File: src/rtl/cmach_pkg.sv
// Shared coffee-machine types: order encoding, field limits and scheduler states.
package cmach_pkg;

    localparam int ORDER_W = 6;
    localparam int TYPE_W  = 3;
    localparam int SIZE_W  = 2;

    localparam logic [TYPE_W-1:0] TYPE_MAX = 3'd4;
    localparam logic [SIZE_W-1:0] SIZE_MAX = 2'd2;

    typedef enum logic [TYPE_W-1:0] {
        RCP_ESPRESSO,
        RCP_AMERICANO,
        RCP_LATTE,
        RCP_CAPPUCCINO,
        RCP_MOCHA
    } recipe_e;

    // Type is kept as raw bits so out-of-range codes from a port stay representable.
    typedef struct packed {
        logic              flavor;
        logic [TYPE_W-1:0] btype;
        logic [SIZE_W-1:0] size;
    } order_t;

    typedef enum logic [1:0] {
        ST_IDLE  = 2'd0,
        ST_ISSUE = 2'd1,
        ST_RUN   = 2'd2,
        ST_HOLD  = 2'd3
    } sched_state_e;

    function automatic logic order_ok(input order_t o);
        return (o.btype <= TYPE_MAX) && (o.size <= SIZE_MAX);
    endfunction

endpackage

File: src/rtl/brew_order_scheduler_if.sv
// Order-port handshakes plus brewer control, shared by the scheduler and its environment.
interface brew_order_scheduler_if;
    import cmach_pkg::*;

    logic               req0_valid;
    logic [ORDER_W-1:0] req0_order;
    logic               req0_ready;
    logic               req1_valid;
    logic [ORDER_W-1:0] req1_order;
    logic               req1_ready;
    logic               brew_start;
    logic [ORDER_W-1:0] brew_order;
    logic               brew_busy;
    logic               brew_done;
    logic               brew_error;

    modport slave (
        input  req0_valid, req0_order, output req0_ready,
        input  req1_valid, req1_order, output req1_ready,
        output brew_start, brew_order,
        input  brew_busy, brew_done, brew_error
    );

    modport master (
        output req0_valid, req0_order, input req0_ready,
        output req1_valid, req1_order, input req1_ready,
        input  brew_start, brew_order,
        output brew_busy, brew_done, brew_error
    );

endinterface

File: src/rtl/brew_order_scheduler_order_fifo.sv
// Power-of-two order queue; the head is visible combinationally and reads as 0 when empty.
module order_fifo #(
    parameter  int DEPTH = 4,
    parameter  int WIDTH = 6,
    localparam int PW    = (DEPTH > 1) ? $clog2(DEPTH) : 1,
    localparam int CW    = $clog2(DEPTH) + 1
) (
    input  logic             clk,
    input  logic             rst,
    input  logic             push,
    input  logic [WIDTH-1:0] din,
    input  logic             pop,
    output logic [WIDTH-1:0] dout,
    output logic             full,
    output logic             empty,
    output logic [CW-1:0]    count
);

    logic [WIDTH-1:0] r_mem [DEPTH];
    logic [PW-1:0]    r_wr_ptr;
    logic [PW-1:0]    r_rd_ptr;
    logic [CW-1:0]    r_count;
    logic             w_push;
    logic             w_pop;

    assign w_push = push && !full;
    assign w_pop  = pop && !empty;

    // NOTE: storage has no reset; the pointers and count alone decide which entries are live.
    always_ff @(posedge clk) begin
        if (w_push) r_mem[r_wr_ptr] <= din;
    end

    // NOTE: sequential state uses <= so every register samples pre-edge values.
    always_ff @(posedge clk or negedge rst) begin
        if (!rst) begin
            r_wr_ptr <= '0;
            r_rd_ptr <= '0;
            r_count  <= '0;
        end else begin
            if (w_push) r_wr_ptr <= r_wr_ptr + PW'(1);
            if (w_pop)  r_rd_ptr <= r_rd_ptr + PW'(1);
            case ({w_push, w_pop})
                2'b10:   r_count <= r_count + CW'(1);
                2'b01:   r_count <= r_count - CW'(1);
                default: r_count <= r_count;
            endcase
        end
    end

    assign full  = (r_count == CW'(DEPTH));
    assign empty = (r_count == '0);
    assign count = r_count;
    assign dout  = empty ? '0 : r_mem[r_rd_ptr];

endmodule

File: src/rtl/brew_order_scheduler.sv
// Two-port round-robin order intake feeding a queue, plus the issue/run/hold brewer FSM.
module brew_order_scheduler
    import cmach_pkg::*;
#(
    parameter int QDEPTH    = 4,
    parameter int MAX_RETRY = 2,
    parameter int ACK_TO    = 16
) (
    input  logic                  clk,
    input  logic                  rst,
    brew_order_scheduler_if.slave bus,
    output logic [3:0]            q_count,
    output logic [1:0]            sched_state,
    output logic                  bad_order,
    output logic                  retry_fail
);

    localparam int CW = $clog2(QDEPTH) + 1;
    localparam int TW = $clog2(ACK_TO + 1);
    localparam int RW = $clog2(MAX_RETRY + 2);

    sched_state_e        r_state;
    logic                r_brew_start;
    logic                r_retry_fail;
    logic                r_bad_order;
    logic                r_last_req1;
    logic                r_ready_en;
    logic                r_acked;
    logic [TW-1:0]       r_ack_cnt;
    logic [RW-1:0]       r_retry_cnt;

    logic                w_full;
    logic                w_empty;
    logic [CW-1:0]       w_count;
    logic [ORDER_W-1:0]  w_head;
    logic                w_open;
    logic                w_xfer0;
    logic                w_xfer1;
    order_t              w_in_order;
    logic                w_push;
    logic                w_pop;

    // r_last_req1 set means req1 won last, so req0 is favoured next.
    assign w_open         = r_ready_en && !w_full;
    assign bus.req0_ready = w_open && bus.req0_valid && (!bus.req1_valid || r_last_req1);
    assign bus.req1_ready = w_open && bus.req1_valid && (!bus.req0_valid || !r_last_req1);
    assign w_xfer0        = bus.req0_valid && bus.req0_ready;
    assign w_xfer1        = bus.req1_valid && bus.req1_ready;
    assign w_in_order     = w_xfer1 ? order_t'(bus.req1_order) : order_t'(bus.req0_order);
    assign w_push         = (w_xfer0 || w_xfer1) && order_ok(w_in_order);

    // NOTE: a default before the case keeps this purely combinational (no latch).
    always_comb begin
        w_pop = 1'b0;
        case (r_state)
            ST_RUN:  w_pop = bus.brew_done && !bus.brew_error;
            ST_HOLD: w_pop = !bus.brew_error && (r_retry_cnt >= RW'(MAX_RETRY));
            default: w_pop = 1'b0;
        endcase
    end

    order_fifo #(.DEPTH(QDEPTH), .WIDTH(ORDER_W)) u_fifo (
        .clk   (clk),
        .rst   (rst),
        .push  (w_push),
        .din   (w_in_order),
        .pop   (w_pop),
        .dout  (w_head),
        .full  (w_full),
        .empty (w_empty),
        .count (w_count)
    );

    always_ff @(posedge clk or negedge rst) begin
        if (!rst) begin
            r_ready_en  <= 1'b0;
            r_last_req1 <= 1'b1;
            r_bad_order <= 1'b0;
        end else begin
            r_ready_en <= 1'b1;
            if (w_xfer0)      r_last_req1 <= 1'b0;
            else if (w_xfer1) r_last_req1 <= 1'b1;
            if ((w_xfer0 || w_xfer1) && !order_ok(w_in_order)) r_bad_order <= 1'b1;
        end
    end

    always_ff @(posedge clk or negedge rst) begin
        if (!rst) begin
            r_state      <= ST_IDLE;
            r_brew_start <= 1'b0;
            r_retry_fail <= 1'b0;
            r_acked      <= 1'b0;
            r_ack_cnt    <= '0;
            r_retry_cnt  <= '0;
        end else begin
            r_brew_start <= 1'b0;
            r_retry_fail <= 1'b0;
            case (r_state)
                ST_IDLE: begin
                    if (!w_empty && !bus.brew_error) begin
                        r_state      <= ST_ISSUE;
                        r_brew_start <= 1'b1;
                    end
                end
                ST_ISSUE: begin
                    r_ack_cnt <= '0;
                    r_acked   <= 1'b0;
                    r_state   <= ST_RUN;
                end
                ST_RUN: begin
                    // Error outranks a simultaneous done; timeout is disarmed once busy is seen.
                    if (bus.brew_error) begin
                        r_state <= ST_HOLD;
                    end else if (bus.brew_done) begin
                        r_retry_cnt <= '0;
                        r_state     <= ST_IDLE;
                    end else if (bus.brew_busy) begin
                        r_acked <= 1'b1;
                    end else if (!r_acked) begin
                        if (r_ack_cnt == TW'(ACK_TO - 1)) r_state <= ST_HOLD;
                        else                               r_ack_cnt <= r_ack_cnt + TW'(1);
                    end
                end
                ST_HOLD: begin
                    if (!bus.brew_error) begin
                        if (r_retry_cnt >= RW'(MAX_RETRY)) begin
                            r_retry_cnt  <= '0;
                            r_retry_fail <= 1'b1;
                            r_state      <= ST_IDLE;
                        end else begin
                            r_retry_cnt  <= r_retry_cnt + RW'(1);
                            r_brew_start <= 1'b1;
                            r_state      <= ST_ISSUE;
                        end
                    end
                end
                default: r_state <= ST_IDLE;
            endcase
        end
    end

    assign bus.brew_start = r_brew_start;
    assign bus.brew_order = w_head;
    assign q_count        = 4'(w_count);
    assign sched_state    = r_state;
    assign bad_order      = r_bad_order;
    assign retry_fail     = r_retry_fail;

endmodule

File: src/flat_wrapper.sv
// flat-port wrapper written by rule: the top's interface ports become plain ports
module brew_order_scheduler_flat import cmach_pkg::*;
#(
    parameter int QDEPTH    = 4,
    parameter int MAX_RETRY = 2,
    parameter int ACK_TO    = 16
)
  (clk, rst, q_count, sched_state, bad_order, retry_fail, bus_req0_valid, bus_req0_order, bus_req0_ready, bus_req1_valid, bus_req1_order, bus_req1_ready, bus_brew_start, bus_brew_order, bus_brew_busy, bus_brew_done, bus_brew_error);
  brew_order_scheduler_if bus_i ();
  input  logic clk;
  input  logic rst;
  output logic [3:0] q_count;
  output logic [1:0] sched_state;
  output logic bad_order;
  output logic retry_fail;
  input wire logic [$bits(bus_i.req0_valid)-1:0] bus_req0_valid;
  input wire logic [$bits(bus_i.req0_order)-1:0] bus_req0_order;
  output wire logic [$bits(bus_i.req0_ready)-1:0] bus_req0_ready;
  input wire logic [$bits(bus_i.req1_valid)-1:0] bus_req1_valid;
  input wire logic [$bits(bus_i.req1_order)-1:0] bus_req1_order;
  output wire logic [$bits(bus_i.req1_ready)-1:0] bus_req1_ready;
  output wire logic [$bits(bus_i.brew_start)-1:0] bus_brew_start;
  output wire logic [$bits(bus_i.brew_order)-1:0] bus_brew_order;
  input wire logic [$bits(bus_i.brew_busy)-1:0] bus_brew_busy;
  input wire logic [$bits(bus_i.brew_done)-1:0] bus_brew_done;
  input wire logic [$bits(bus_i.brew_error)-1:0] bus_brew_error;
  assign bus_i.req0_valid = bus_req0_valid;
  assign bus_i.req0_order = bus_req0_order;
  assign bus_req0_ready = bus_i.req0_ready;
  assign bus_i.req1_valid = bus_req1_valid;
  assign bus_i.req1_order = bus_req1_order;
  assign bus_req1_ready = bus_i.req1_ready;
  assign bus_brew_start = bus_i.brew_start;
  assign bus_brew_order = bus_i.brew_order;
  assign bus_i.brew_busy = bus_brew_busy;
  assign bus_i.brew_done = bus_brew_done;
  assign bus_i.brew_error = bus_brew_error;
  brew_order_scheduler #(.QDEPTH(QDEPTH), .MAX_RETRY(MAX_RETRY), .ACK_TO(ACK_TO)) u_core (.clk(clk), .rst(rst), .bus(bus_i), .q_count(q_count), .sched_state(sched_state), .bad_order(bad_order), .retry_fail(retry_fail));
endmodule
File: config.mk
export PLATFORM = ihp-sg13g2
export DESIGN_NAME = brew_order_scheduler_flat
export DESIGN_NICKNAME = d
export VERILOG_FILES = /design/src/rtl/cmach_pkg.sv /design/src/rtl/brew_order_scheduler_if.sv /design/src/rtl/brew_order_scheduler_order_fifo.sv /design/src/rtl/brew_order_scheduler.sv /design/src/flat_wrapper.sv
export SDC_FILE = /design/constraint.sdc
export NUM_CORES = 1
export LEC_CHECK = 0
export ABC_AREA = 1
export BUFFER_PORTS_ARGS = -buffer_cell sg13g2_buf_2
export CAP_MARGIN = 10
export CORE_MARGIN = 18
export CORE_UTILIZATION = 48
export CTS_CLUSTER_DIAMETER = 100
export DETAILED_ROUTE_END_ITERATION = 16
export HOLD_SLACK_MARGIN = 0.15
export MAX_ROUTING_LAYER = Metal4
export PLACE_DENSITY = 0.78
export SETUP_SLACK_MARGIN = 0.02
export SYNTH_ARGS = -nofsm -noshare
export SYNTH_HDL_FRONTEND = slang
export SYNTH_SLANG_ARGS = --single-unit
File: constraint.sdc
create_clock -name clk -period 3.3 [get_ports clk]
set_clock_uncertainty 0.05 [all_clocks]
set_input_delay 0.165 -clock clk [delete_from_list [all_inputs] [get_ports clk]]
set_output_delay 0.165 -clock clk [all_outputs]
set_load 0.02 [all_outputs]
* Word-level counts from Yosys, hierarchy flattened
Memory sizes are Yosys's and may differ from the RTL's.
Cells that the tools add are included.
** Word-level totals
- Bits of input ports :: 19
- Word-level logic and storage cells :: 115
- Memories kept :: 1
- Register bits :: 22
- Memory bits (writable) :: 24
** Operators by class
- $add $sub $neg :: 6
- Equal/unequal tests :: 19
- Reductions and logical operators :: 35
- Mux-type cells :: 39
- Order comparisons :: 3
** Memories
- u_core.u_fifo.r_mem :: words 4, width 6, rd ports 1, clocked after Yosys merged registers in 0, write ports 1, line brew_order_scheduler_order_fifo.sv:19 : logic [WIDTH-1:0] r_mem [DEPTH];
** Operators by type and width (number)
- 5-bit 2-to-1 mux :: 5
- 2-bit 2-to-1 mux :: 11
- 2-bit != test, second input constant :: 8
- 1-bit logical AND :: 15
- 1-bit 2-to-1 mux :: 14
- 6-bit 2-to-1 mux :: 2
- 5-bit case mux with 2 select lines :: 1
- 4-bit != test, second input constant :: 2
- 2-bit case mux with 4 select lines :: 1
- 4-bit AND reduction :: 2
- 2-bit nonzero test :: 4
- 1-bit zero test :: 7
- 2-bit by 1-bit adder with 2-bit output, second input constant :: 3
- 2-bit == test, second input constant :: 3
- 1-bit case mux with 2 select lines :: 3
- 3-bit case mux with 2 select lines :: 1
- 6-bit AND reduction :: 1
- 5-bit by 1-bit adder with 5-bit output, second input constant :: 1
- 5-bit by 4-bit == test with 1-bit output, second input constant :: 1
- 5-bit AND reduction :: 1
- 2-bit by 1-bit == test with 1-bit output, second input constant :: 2
- 4-bit by 3-bit != test with 1-bit output, second input constant :: 1
- 2-bit case mux with 2 select lines :: 1
- 3-bit by 1-bit adder with 3-bit output, second input constant :: 1
- 9 further kinds :: 11

* Depth between registers and ports, before layout
Gate-level depths: netlist of run 1.
- Depth in word-level cells :: 13
- Mapped depth :: 14

* Cells and area by module
From an unflattened synthesis of run 1, not the netlist that was laid out.
** Unflattened totals
- Cells, all modules :: 303
- Area, all modules :: 4434.4 sq um
** Modules (own cells, without submodules)
- order_fifo :: times used 1, area an instance 2761.5 sq um, cells an instance 177, sequential area each 1518.7 sq um
- brew_order_scheduler :: times used 1, area an instance 1672.9 sq um, cells an instance 126, sequential area each 734.8 sq um

* Worst setup path before layout of run 1
Ideal clock, no wire load.
- Kind :: register -> register
- Start :: register u_core.u_fifo.r_count[0] (netlist: u_core.u_fifo.count[0])
- End :: memory u_core.u_fifo.r_mem[1][5]
- Data arrival time :: 1.333 ns
- Library setup time :: 0.129 ns
- Cell stages (with the launch flop) :: 12
- Path slack :: 1.788 ns
- Period minus slack after synthesis :: 1.512 ns
- Path through :: dfrbpq_1 nor2_2 a21oi_1 nand3_1 nand2_2 nand2_2 nand2_1 nand3_1 nor2b_2 nand2_2 buf_4 o21ai_1
** On the way
- Longest elaborated chain between the ends :: 13
- Elaborated cells between the ends (all ways) :: 18
- Those cells by class :: 2 x order compare; 1 x eq/ne; 3 x mux; 12 x reduce/logical
** RTL lines
- start, declared :: line brew_order_scheduler_order_fifo.sv:22 : logic [CW-1:0] r_count;
- start signal, assigned :: line brew_order_scheduler_order_fifo.sv:44 : 2'b10: r_count <= r_count + CW'(1);
- start signal, assigned :: line brew_order_scheduler_order_fifo.sv:45 : 2'b01: r_count <= r_count - CW'(1);
- start signal, assigned :: line brew_order_scheduler_order_fifo.sv:46 : default: r_count <= r_count;
- 3-bit == test * :: line brew_order_scheduler_order_fifo.sv:51 : assign full = (r_count == CW'(DEPTH));
- 1-bit zero test * :: line brew_order_scheduler_order_fifo.sv:26, brew_order_scheduler.sv:44
- 1-bit logical AND :: line brew_order_scheduler.sv:44 : assign w_open = r_ready_en && !w_full;
- 1-bit logical AND (2 in a row) :: line brew_order_scheduler.sv:46 : assign bus.req1_ready = w_open && bus.req1_valid && (!bus.req0_valid || !r_last_req1);
- 1-bit logical AND :: line brew_order_scheduler.sv:48 : assign w_xfer1 = bus.req1_valid && bus.req1_ready;
- 6-bit 2-to-1 mux :: line brew_order_scheduler.sv:49 : assign w_in_order = w_xfer1 ? order_t'(bus.req1_order) : order_t'(bus.req0_order);
- 3-bit <= comparator / 2-bit <= comparator (equally long branches) :: line cmach_pkg.sv:34 : return (o.btype <= TYPE_MAX) && (o.size <= SIZE_MAX);
- 1-bit logical AND :: line cmach_pkg.sv:34
- 1-bit logical AND :: line brew_order_scheduler.sv:50 : assign w_push = (w_xfer0 || w_xfer1) && order_ok(w_in_order);
- 1-bit logical AND :: line brew_order_scheduler_order_fifo.sv:26 : assign w_push = push && !full;
- 1-bit 2-to-1 mux :: line brew_order_scheduler_order_fifo.sv:31 : if (w_push) r_mem[r_wr_ptr] <= din;
- 1-bit 2-to-1 mux (not written as such) :: line brew_order_scheduler_order_fifo.sv:31
- end, declared :: line brew_order_scheduler_order_fifo.sv:19
Mark *: on every way between the ends. The rest lies on a longest branch, timed or not.

* Worst setup path after layout of run 1
- Start :: register u_core.u_fifo.r_count[0] (netlist: u_core.u_fifo.count[0])
- End :: memory u_core.u_fifo.r_mem[3][1]
The elaborated chain is that of the path after synthesis.

==> results.ini, run 1 <==
[routing]
drt_wl_total_mm=7.193
ant_nets=0
routed_via_density=5.515
wl_per_cell_um=19.93
drtIter0Drc=117
vias=1991
dr.pass1.iters=4
drc_errors=0

[sta]
post-route-period-util_pct=58.28
min_period_ns=1.923
tightest_slew_ns=0.4162
max_freq_mhz=520.0
setup_viol=0
drv_fanout=0
rsz0062_at_grt=no
final.setup.worst_slack_ns=1.377
relSlewSlack_pct=83.40
maxSlewViolCount=0
final.setup.tns_ns=0
hold_viol_final=0

[synth]
muxShareOfSynthArea_pct=0
synth_simple_gate_area_share_pct=23.09
synth_comb_area_leader=simple AND/OR/NAND/NOR gates
synthDistinctLibCells=28
ys_warn_count=1
synth-seq-cells=46
synth_top_flop_cell=dfrbpq_1
yosysSeqAreaShare_pct=52.43
synth_compound_area_share_pct=14.44
synth-xor-area-share_pct=2.026
synth_area_um2=4298
synthCells=287
avgSynthCellArea_um2=14.98

[die]
initial_core_util_pct=50.36
io_pins=36
nWellTaps=0
die_y_um=130.6
coreArea_um2=8535
rows=24
die_area_um2=17060
die_w_um=130.6

[critical_path]
reg2reg_depth=14
critPathRequiredTime_ns=3.36
crit_start=u_core.u_fifo.count[0]
worstPathArrival_ns=1.98
critPathLaunchType=flop
crit_path_end_kind=flop
critical_path_class=flop to flop
rrSetupSlack_ns=1.38
cp_max_fo=7
r2r_end=u_core.u_fifo.r_mem[3][1]
r2r-start=u_core.u_fifo.count[0]

[power_and_ir_drop]
p_leak_uw=0.2507
p_clk_share_pct=10.7
ir_drop_mv=3.619
seq_power_share_pct=57.9
p_sw_share_pct=29.48
internal_power_uw=1416
switchingPower_uw=591.9
pwr_density_cell_nw_per_um2=406.4
p_comb_share_pct=31.4

[cts]
root_buffer=buf_4
cts.sinks=46
cts_max_path_buffers=2
cts_hold_buffers=3
cts_buffers=9
clkTransAtPathRegs_ns=0.04
cts_tree=built
clock_latency_ns=0.22
cts_setup_buffers=0
htreeDepth=3
ctsResizeCount=0

[final_layout]
finish.net_count=380
final_cell_mix=nand2_1, dfrbpq_1, o21ai_1
drive_gt1_share_pct=15.79
num-fill-cells=458
final_cell_area_um2=4941
syn_to_final_growth_pct=14.94
antenna_cells_inserted=0

[placed_design]
dp_hpwl_mm=5.660
dpl_worst_slack_ns=1.426
routabilityCongestion=0.6303
port-buffer-count=34
postPlaceCellArea_um2=4750

[run]
drv_cap=0

[global_routing]
grt_pass1_wl_mm=11.61
antenna_found_initial=0
grt_usage_pct=8.363
grt_max_degree=9
first_global_vias=2024
grt-ovfl-total=0

[worst_hold_path]
holdCritStartpoint=bus_brew_done
min_path_type=primary input to flop
min_path_cells=4
worstHoldEndpoint=u_core.r_acked

[run_status]
status=complete, no violations

==> flip-flops by register name, summed over array words and instances, names as in the netlist <==
signal and count:
u_core.bad_order 1, u_core.bus.brew_start 1, u_core.r_ack_cnt 5, u_core.r_acked 1, u_core.r_last_req1 1, u_core.r_ready_en 1
u_core.r_retry_cnt 2, u_core.retry_fail 1, u_core.sched_state 2, u_core.u_fifo.count 3, u_core.u_fifo.r_mem 24, u_core.u_fifo.r_rd_ptr 2
u_core.u_fifo.r_wr_ptr 2
==> metrics by stage <==
stage,hold WS (ns),power (uW),util [%],instances
6_report,0.1785,2008,57.89,361
5_1_grt,0.1705,2133,57.89,361
3_5_place_dp,0.2227,1800,55.65,347
3_3_place_gp,0.2208,1786,55.65,347
2_1_floorplan,0.1737,1599,-,311
4_1_cts,0.1656,2020,57.89,361
==> layout make-up <==
cell class | instances | area (um^2) | share of cell area (%)
Clock buffer | 9 | 130.6 | 2.644
Clock inverter | 2 | 10.89 | 0.2203
Inverter | 40 | 219.5 | 4.444
Multi-Input combinational cell | 190 | 1700 | 34.41
Sequential cell | 46 | 2253 | 45.61
Tie cell | 26 | 188.7 | 3.819
Timing Repair Buffer | 48 | 437.3 | 8.851
==> power by group through the flow <==
stage          registers, uW  logic, uW  clock network [uW]
2_1_floorplan           1160        440                   0
3_3_place_gp            1170        618                   0
3_5_place_dp            1170        628                   0
4_1_cts                 1160        633                 224
5_1_grt                 1180        708                 242
6_report                1160        630                 216
==> per-layer routing <==
layer | vias up | wire length (um) | global-route usage [%] | part of all wire (%)
Metal4 | 0 | 178 | 0 | 2.5
Metal2 | 877 | 3847 | 15.90 | 53
Metal1 | 1082 | - | - | -
Metal3 | 32 | 3166 | 8.981 | 44
Metal5 | - | 0 | - | 0
==> worst max-delay path by stage <==
stage          slack (ns)                   endpoint
2_1_floorplan        1.79  u_core.u_fifo.r_mem[1][5]
3_3_place_gp         1.49  u_core.u_fifo.r_mem[3][1]
3_5_place_dp         1.43  u_core.u_fifo.r_mem[1][4]
4_1_cts              1.40  u_core.u_fifo.r_mem[3][5]
5_1_grt              1.16  u_core.u_fifo.r_mem[1][5]
6_report             1.38  u_core.u_fifo.r_mem[3][1]
==> logic make-up after synthesis <==
logic type	count (synthesis)
AOI/OAI and AO/OA	67
xor gates and xnor gates	6
buffers and inverters	49
DFF	46
other	2
and+or+nand+nor	117
==> Yosys cell counts, types with 2 or more instances <==
cell type	count	area, um^2
nor3_1	5	45.36
inv_1	39	212.3
nand2b_1	18	163.3
nand3_1	13	117.9
nor2b_1	3	27.22
buf_1	4	29.03
buf_4	4	58.06
xnor2_1	5	72.58
a21oi_1	22	199.6
o21ai_1	42	381.0
nand2_2	9	97.98
dfrbpq_1	46	2253
nand3b_1	2	25.40
nor2_1	14	101.6
nand2_1	46	333.8
nor2_2	2	21.77
nand4_1	2	21.77
==> critical path, cell delays in order, from the launching register on <==
cell and delay [ns]:
dfrbpq_1 0.22, nor2_2 0.11, nand2_1 0.07, nand3_1 0.10
buf_1 0.15, nand2_1 0.09, nand2_2 0.09, nand2_2 0.07
nand2_1 0.04, nand3_1 0.23, nor2b_2 0.15, nand2_2 0.14
buf_1 0.17, nand2_1 0.07, o21ai_1 0.05
Note: power is estimated with default switching activity, not from simulation.
==> inputs of run 2 (changes only) <==
--- a/config.mk
+++ b/config.mk
@@ -14,7 +14,7 @@
 export DETAILED_ROUTE_END_ITERATION = 16
 export HOLD_SLACK_MARGIN = 0.15
 export MAX_ROUTING_LAYER = Metal4
-export PLACE_DENSITY = 0.78
+export PLACE_DENSITY = 0.81
 export SETUP_SLACK_MARGIN = 0.02
 export SYNTH_ARGS = -nofsm -noshare
 export SYNTH_HDL_FRONTEND = slang
==> constraint.sdc (replaced) <==
create_clock -name clk -period 1.6 [get_ports clk]
set_clock_uncertainty 0.05 [all_clocks]
set_input_delay 0.08 -clock clk [delete_from_list [all_inputs] [get_ports clk]]
set_output_delay 0.08 -clock clk [all_outputs]
set_load 0.02 [all_outputs]
==> run 2 against run 1 <==
  * Via count is 4.8% higher
  * Maximum frequency is 26% higher
  * Die area stayed put
  * Combinational power is 120% higher
  * Final cell count is 6.6% higher
  * Critical path depth is 1 lower
  * Global-route usage is 0.49 points higher
  * Cell area is 6.3% higher
  * First-iteration DRC count is 26% higher
  * Non-clock buffer count is 24 higher
  * Critical path type unchanged
==> results.ini, run 2 (synthesis results as in run 1) <==
[die]
coreArea_um2=8535
rows=24
io_pins=36
initial_core_util_pct=50.36
die_y_um=130.6
die_w_um=130.6
nWellTaps=0
die_area_um2=17060

[routing]
drtIter0Drc=148
routed_via_density=5.418
drc_errors=0
vias=2086
ant_nets=0
wl_per_cell_um=20.03
dr.pass1.iters=4
drt_wl_total_mm=7.713

[power_and_ir_drop]
p_leak_uw=0.2332
p_clk_share_pct=10.7
internal_power_uw=2985
ir_drop_mv=5.033
p_sw_share_pct=29.95
switchingPower_uw=1276
pwr_density_cell_nw_per_um2=811.7
p_comb_share_pct=32.8
p_total_uw=4262
seq_power_share_pct=56.5

[critical_path]
cp_max_fo=8
critPathRequiredTime_ns=1.65
reg2reg_depth=13
critical_path_class=flop to flop
worstPathArrival_ns=1.58
crit_path_end_kind=flop
crit_path_max_incr_delay_ns=0.21
path_cells=nor2_2 -> buf_1 -> a21oi_2 -> nand3_1 -> nand2_2 -> nand2_2 -> nand2_2 -> nand3_1 -> buf_2 -> nor2b_2 -> nand2_2 -> buf_8 -> o21ai_1
critPathLaunchType=flop
slowest_stage=dfrbpq_2
crit_top_cell=nand2_2

[sta]
setup_viol=0
maxSlewViolCount=0
max_freq_mhz=653.5
drv_fanout=0
post-route-period-util_pct=95.64
relSlewSlack_pct=82.31
min_period_ns=1.530
holdWs_ns=0.1798
hold_viol_final=0
tightest_slew_ns=0.4435
rsz0062_at_grt=yes
final.setup.tns_ns=0

[final_layout]
drive_gt1_share_pct=19.22
largest_reg_flops=24
num-fill-cells=461
layout_commonest_cell=dfrbpq_1
top_register=u_core.u_fifo.r_mem
fin_util_pct=61.52
final_cell_mix=dfrbpq_1, nand2_1, o21ai_1
syn_to_final_growth_pct=22.16
antenna_cells_inserted=0
final_cell_count_no_fill=385
finish.net_count=404

[global_routing]
first_global_vias=2109
antenna_found_initial=0
grt-ovfl-total=0
grt_max_degree=9
grt_usage_pct=8.857
grt_pass1_wl_mm=12.23

[placed_design]
routabilityCongestion=0.6337
port-buffer-count=34
dp_hpwl_mm=5.834
dp.cells=359

[cts]
clkTransAtPathRegs_ns=0.04
cts.sinks=46
htreeDepth=3
cts_max_path_buffers=2
clock_latency_ns=0.23
cts_buffers=9
cts_tree=built
root_buffer=buf_4

[run]
drv_cap=0

[worst_hold_path]
min_path_cells=4
min_path_type=primary input to flop

[run_status]
status=complete, no violations

[run 2: cell types whose count changed in the layout (fill, tap and decap cells not counted), sizes merged]
cell | before | now
buf | 54 | 74
dlygate4sd3 | 3 | 7
[run 2: critical path, delay by kind of cell (launching register included)]
kind	cells	cell delay, ns
AOI/OAI and AO/OA	2	0.20
buffers and inverters	3	0.30
DFF	1	0.21
and+or+nand+nor	8	0.63
[run 2: final timing paths]
kind / from / endpoint / slack, ns
worst max-delay path: u_core.u_fifo.count[1] / u_core.u_fifo.r_mem[1][3] / 0.07
worst min-delay path: bus_req0_order[5] / u_core.u_fifo.r_mem[0][5] / 0.18
worst max register to register: u_core.u_fifo.count[1] / u_core.u_fifo.r_mem[1][3] / 0.07
worst min register to register: u_core.r_ack_cnt[4] / u_core.r_ack_cnt[4] / 0.24
max in group asynchronous: rst / u_core.r_ack_cnt[1] / 0.82
min in group asynchronous: rst / u_core.u_fifo.r_wr_ptr[1] / 0.38
[run 2: power groups by stage]
stage	clock network (uW)	logic [uW]	registers [uW]
floorplan	0	908	2390
global placement	0	1310	2410
detailed placement	0	1350	2420
CTS	469	1370	2400
global route	515	1570	2450
finish	455	1400	2410
[run 2: metrics by stage]
stage | cell area (um^2) | setup WS (ns)
CTS | 5164 | 0.02088
finish | 5251 | 0.06975
global placement | 4901 | 0.07883
floorplan | 4473 | 0.08780
global route | 5251 | -0.06553
detailed placement | 4901 | 0.02403
[run 2: area by class of cell]
| cell class | instances | area [um^2] | share of cell area, % |
|---|---|---|---|
| Timing Repair Buffer | 72 | 716.7 | 13.65 |
| Clock inverter | 2 | 10.89 | 0.2073 |
| Multi-Input combinational cell | 190 | 1727 | 32.90 |
| Tie cell | 26 | 188.7 | 3.594 |
| Sequential cell | 46 | 2257 | 42.99 |
| Inverter | 40 | 219.5 | 4.181 |
| Clock buffer | 9 | 130.6 | 2.488 |
[run 2: routing by layer]
metal | track usage (%) | vias to the layer above | wire length [um]
Metal5 | - | - | 0
Metal1 | - | 1124 | -
Metal2 | 16.69 | 910 | 4242
Metal4 | 0.3300 | 0 | 278
Metal3 | 9.370 | 52 | 3191
[run 2: timing repair]
item | 4_1_cts | 5_1_grt
pin swaps | 0 | 5
cloned | 0 | 0
setup buffers | 1 | 7
hold buffers | 7 | 0
endpoints found under the hold margin | 14 | 0
resized for setup | 0 | 11
endpoints found under the setup margin | 1 | 26
==> inputs of run 3 (changes only) <==
--- a/config.mk
+++ b/config.mk
@@ -10,11 +10,13 @@
 export CAP_MARGIN = 10
 export CORE_MARGIN = 18
 export CORE_UTILIZATION = 48
+export CTS_BUF_LIST = sg13g2_buf_8
 export CTS_CLUSTER_DIAMETER = 100
 export DETAILED_ROUTE_END_ITERATION = 16
 export HOLD_SLACK_MARGIN = 0.15
 export MAX_ROUTING_LAYER = Metal4
 export PLACE_DENSITY = 0.81
+export REMOVE_ABC_BUFFERS = 1
 export SETUP_SLACK_MARGIN = 0.02
 export SYNTH_ARGS = -nofsm -noshare
 export SYNTH_HDL_FRONTEND = slang
==> run 3 against run 2 <==
  * Register-to-register slack barely moved
  * Power rose by 6.2%
  * Clock power rose by 54%
  * Critical endpoint is now u_core.u_fifo.r_wr_ptr[0]
  * Largest power group unchanged
  * Highest routed layer unchanged
==> results.ini, run 3 (synthesis results as in run 1) <==
[worst_hold_path]
min_path_type=primary input to flop
worstHoldEndpoint=u_core.r_retry_cnt[0]
holdCritStartpoint=bus_brew_done
min_path_cells=4

[final_layout]
largest_reg_flops=24
final_cell_mix=nand2_1, dfrbpq_1, o21ai_1
antenna_cells_inserted=0
syn_to_final_growth_pct=24.10
layout_commonest_cell=nand2_1
finish.net_count=411
regArea_um2=2257
num-fill-cells=440
top_register=u_core.u_fifo.r_mem
multi_input_area_um2=1713
drive_gt1_share_pct=18.37

[critical_path]
crit_top_cell=buf_1
cp_max_fo=4
critPathRequiredTime_ns=1.60
slowest_stage=dfrbpq_2
r2r-start=u_core.r_last_req1
r2r_end=u_core.u_fifo.r_wr_ptr[0]
crit_path_max_incr_delay_ns=0.20
critical_path_class=flop to flop
worstPathArrival_ns=1.55
path_cells=inv_4 -> a21oi_2 -> buf_1 -> buf_1 -> nand3_1 -> nand2_2 -> nand2_2 -> nand2_1 -> nand3_1 -> buf_4 -> buf_1 -> buf_1 -> buf_1 -> buf_1 -> buf_2 -> xnor2_1
rrSetupSlack_ns=0.05
critPathLaunchType=flop
reg2reg_depth=16
crit_path_end_kind=flop

[sta]
holdWs_ns=0.1917
tightest_slew_ns=0.3153
setup_viol=0
min_period_ns=1.545
hold_viol_final=0
maxSlewViolCount=0
max_freq_mhz=647.2
relSlewSlack_pct=87.43
post-route-period-util_pct=96.57
rsz0062_at_grt=yes
drv_fanout=0
final.setup.tns_ns=0

[cts]
clock_latency_ns=0.17
cts_max_path_buffers=2
clkTransAtPathRegs_ns=0.03
cts.sinks=46
cts_buffers=9
root_buffer=buf_8
htreeDepth=3
cts_tree=built

[die]
die_y_um=130.6
coreArea_um2=8535
io_pins=36
rows=24
nWellTaps=0
die_w_um=130.6
initial_core_util_pct=50.36
die_area_um2=17060

[power_and_ir_drop]
p_leak_uw=0.2314
pwr_density_cell_nw_per_um2=848.2
ir_drop_mv=7.316

[placed_design]
dp_hpwl_mm=5.828
routabilityCongestion=0.6377
port-buffer-count=34

[routing]
drc_errors=0
ant_nets=0
drt_wl_total_mm=7.982
drtIter0Drc=143
routed_via_density=5.599
dr.pass1.iters=4
wl_per_cell_um=20.36
vias=2195

[global_routing]
grt_usage_pct=9.137
grt_max_degree=9
antenna_found_initial=0
grt_pass1_wl_mm=12.78
first_global_vias=2171
grt-ovfl-total=0

[run_status]
status=complete, no violations

[run]
drv_cap=0

## run 3: what timing repair did
action	in CTS	in global routing
hold endpoints to repair	8	0
hold buffers	6	0
gates cloned	0	0
pin swaps	1	8
endpoints found under the setup margin	13	20
resized for setup	1	9
setup buffers	8	11
## run 3: area by class of cell
cell class | instances | area share, %
repair buffers | 79 | 13.67
tie cells | 26 | 3.537
clock buffers | 9 | 3.980
flip-flops and latches | 46 | 42.31
clock inverters | 2 | 0.2041
multi-input cells | 190 | 32.11
inverters | 40 | 4.184
## run 3: per-layer routing
metal	share of wire (%)	track usage, %	up-vias	wire (um)
Metal4	2.2	0	0	173
Metal2	55	17.35	996	4421
Metal1	-	-	1146	-
Metal3	42	9.820	53	3386
Metal5	0	-	-	0
## run 3: worst max-delay path, delay by kind of cell (launching register included)
| family | cells | cell delay (ns) |
|---|---|---|
| compound gates | 1 | 0.09 |
| xor+xnor | 1 | 0.08 |
| buf+inv | 9 | 0.67 |
| flops | 1 | 0.20 |
| simple gates | 5 | 0.35 |
## run 3: power by group
part / internal, uW / switching (uW)
combinational: 578 / 833
sequential: 2200 / 209
clock: 417 / 285
total: 3200 / 1330
## run 3: worst max-delay path by stage
stage / from / endpoint / depth (start not counted)
floorplan: u_core.u_fifo.count[0] / u_core.u_fifo.r_mem[1][5] / 10
global placement: u_core.u_fifo.count[1] / u_core.u_fifo.r_mem[2][1] / 11
detailed placement: u_core.u_fifo.count[1] / u_core.u_fifo.r_mem[2][2] / 11
CTS: u_core.u_fifo.count[1] / u_core.u_fifo.r_mem[2][2] / 14
global route: u_core.r_last_req1 / u_core.u_fifo.r_wr_ptr[0] / 16
finish: u_core.r_last_req1 / u_core.u_fifo.r_wr_ptr[0] / 16
## run 3: metrics by stage
stage / area (um^2) / instances / utilization (%) / power, uW / setup slack [ns]
4_1_cts: 5244 / 383 / 61.44 / 4496 / 0.03754
6_report: 5334 / 392 / 62.50 / 4525 / 0.05483
5_1_grt: 5334 / 392 / 62.50 / 4789 / -0.02551
2_1_floorplan: 4362 / 302 / - / 3263 / 0.03557
3_5_place_dp: 4852 / 358 / 56.85 / 3745 / -0.02529
3_3_place_gp: 4852 / 358 / 56.85 / 3695 / 0.06584
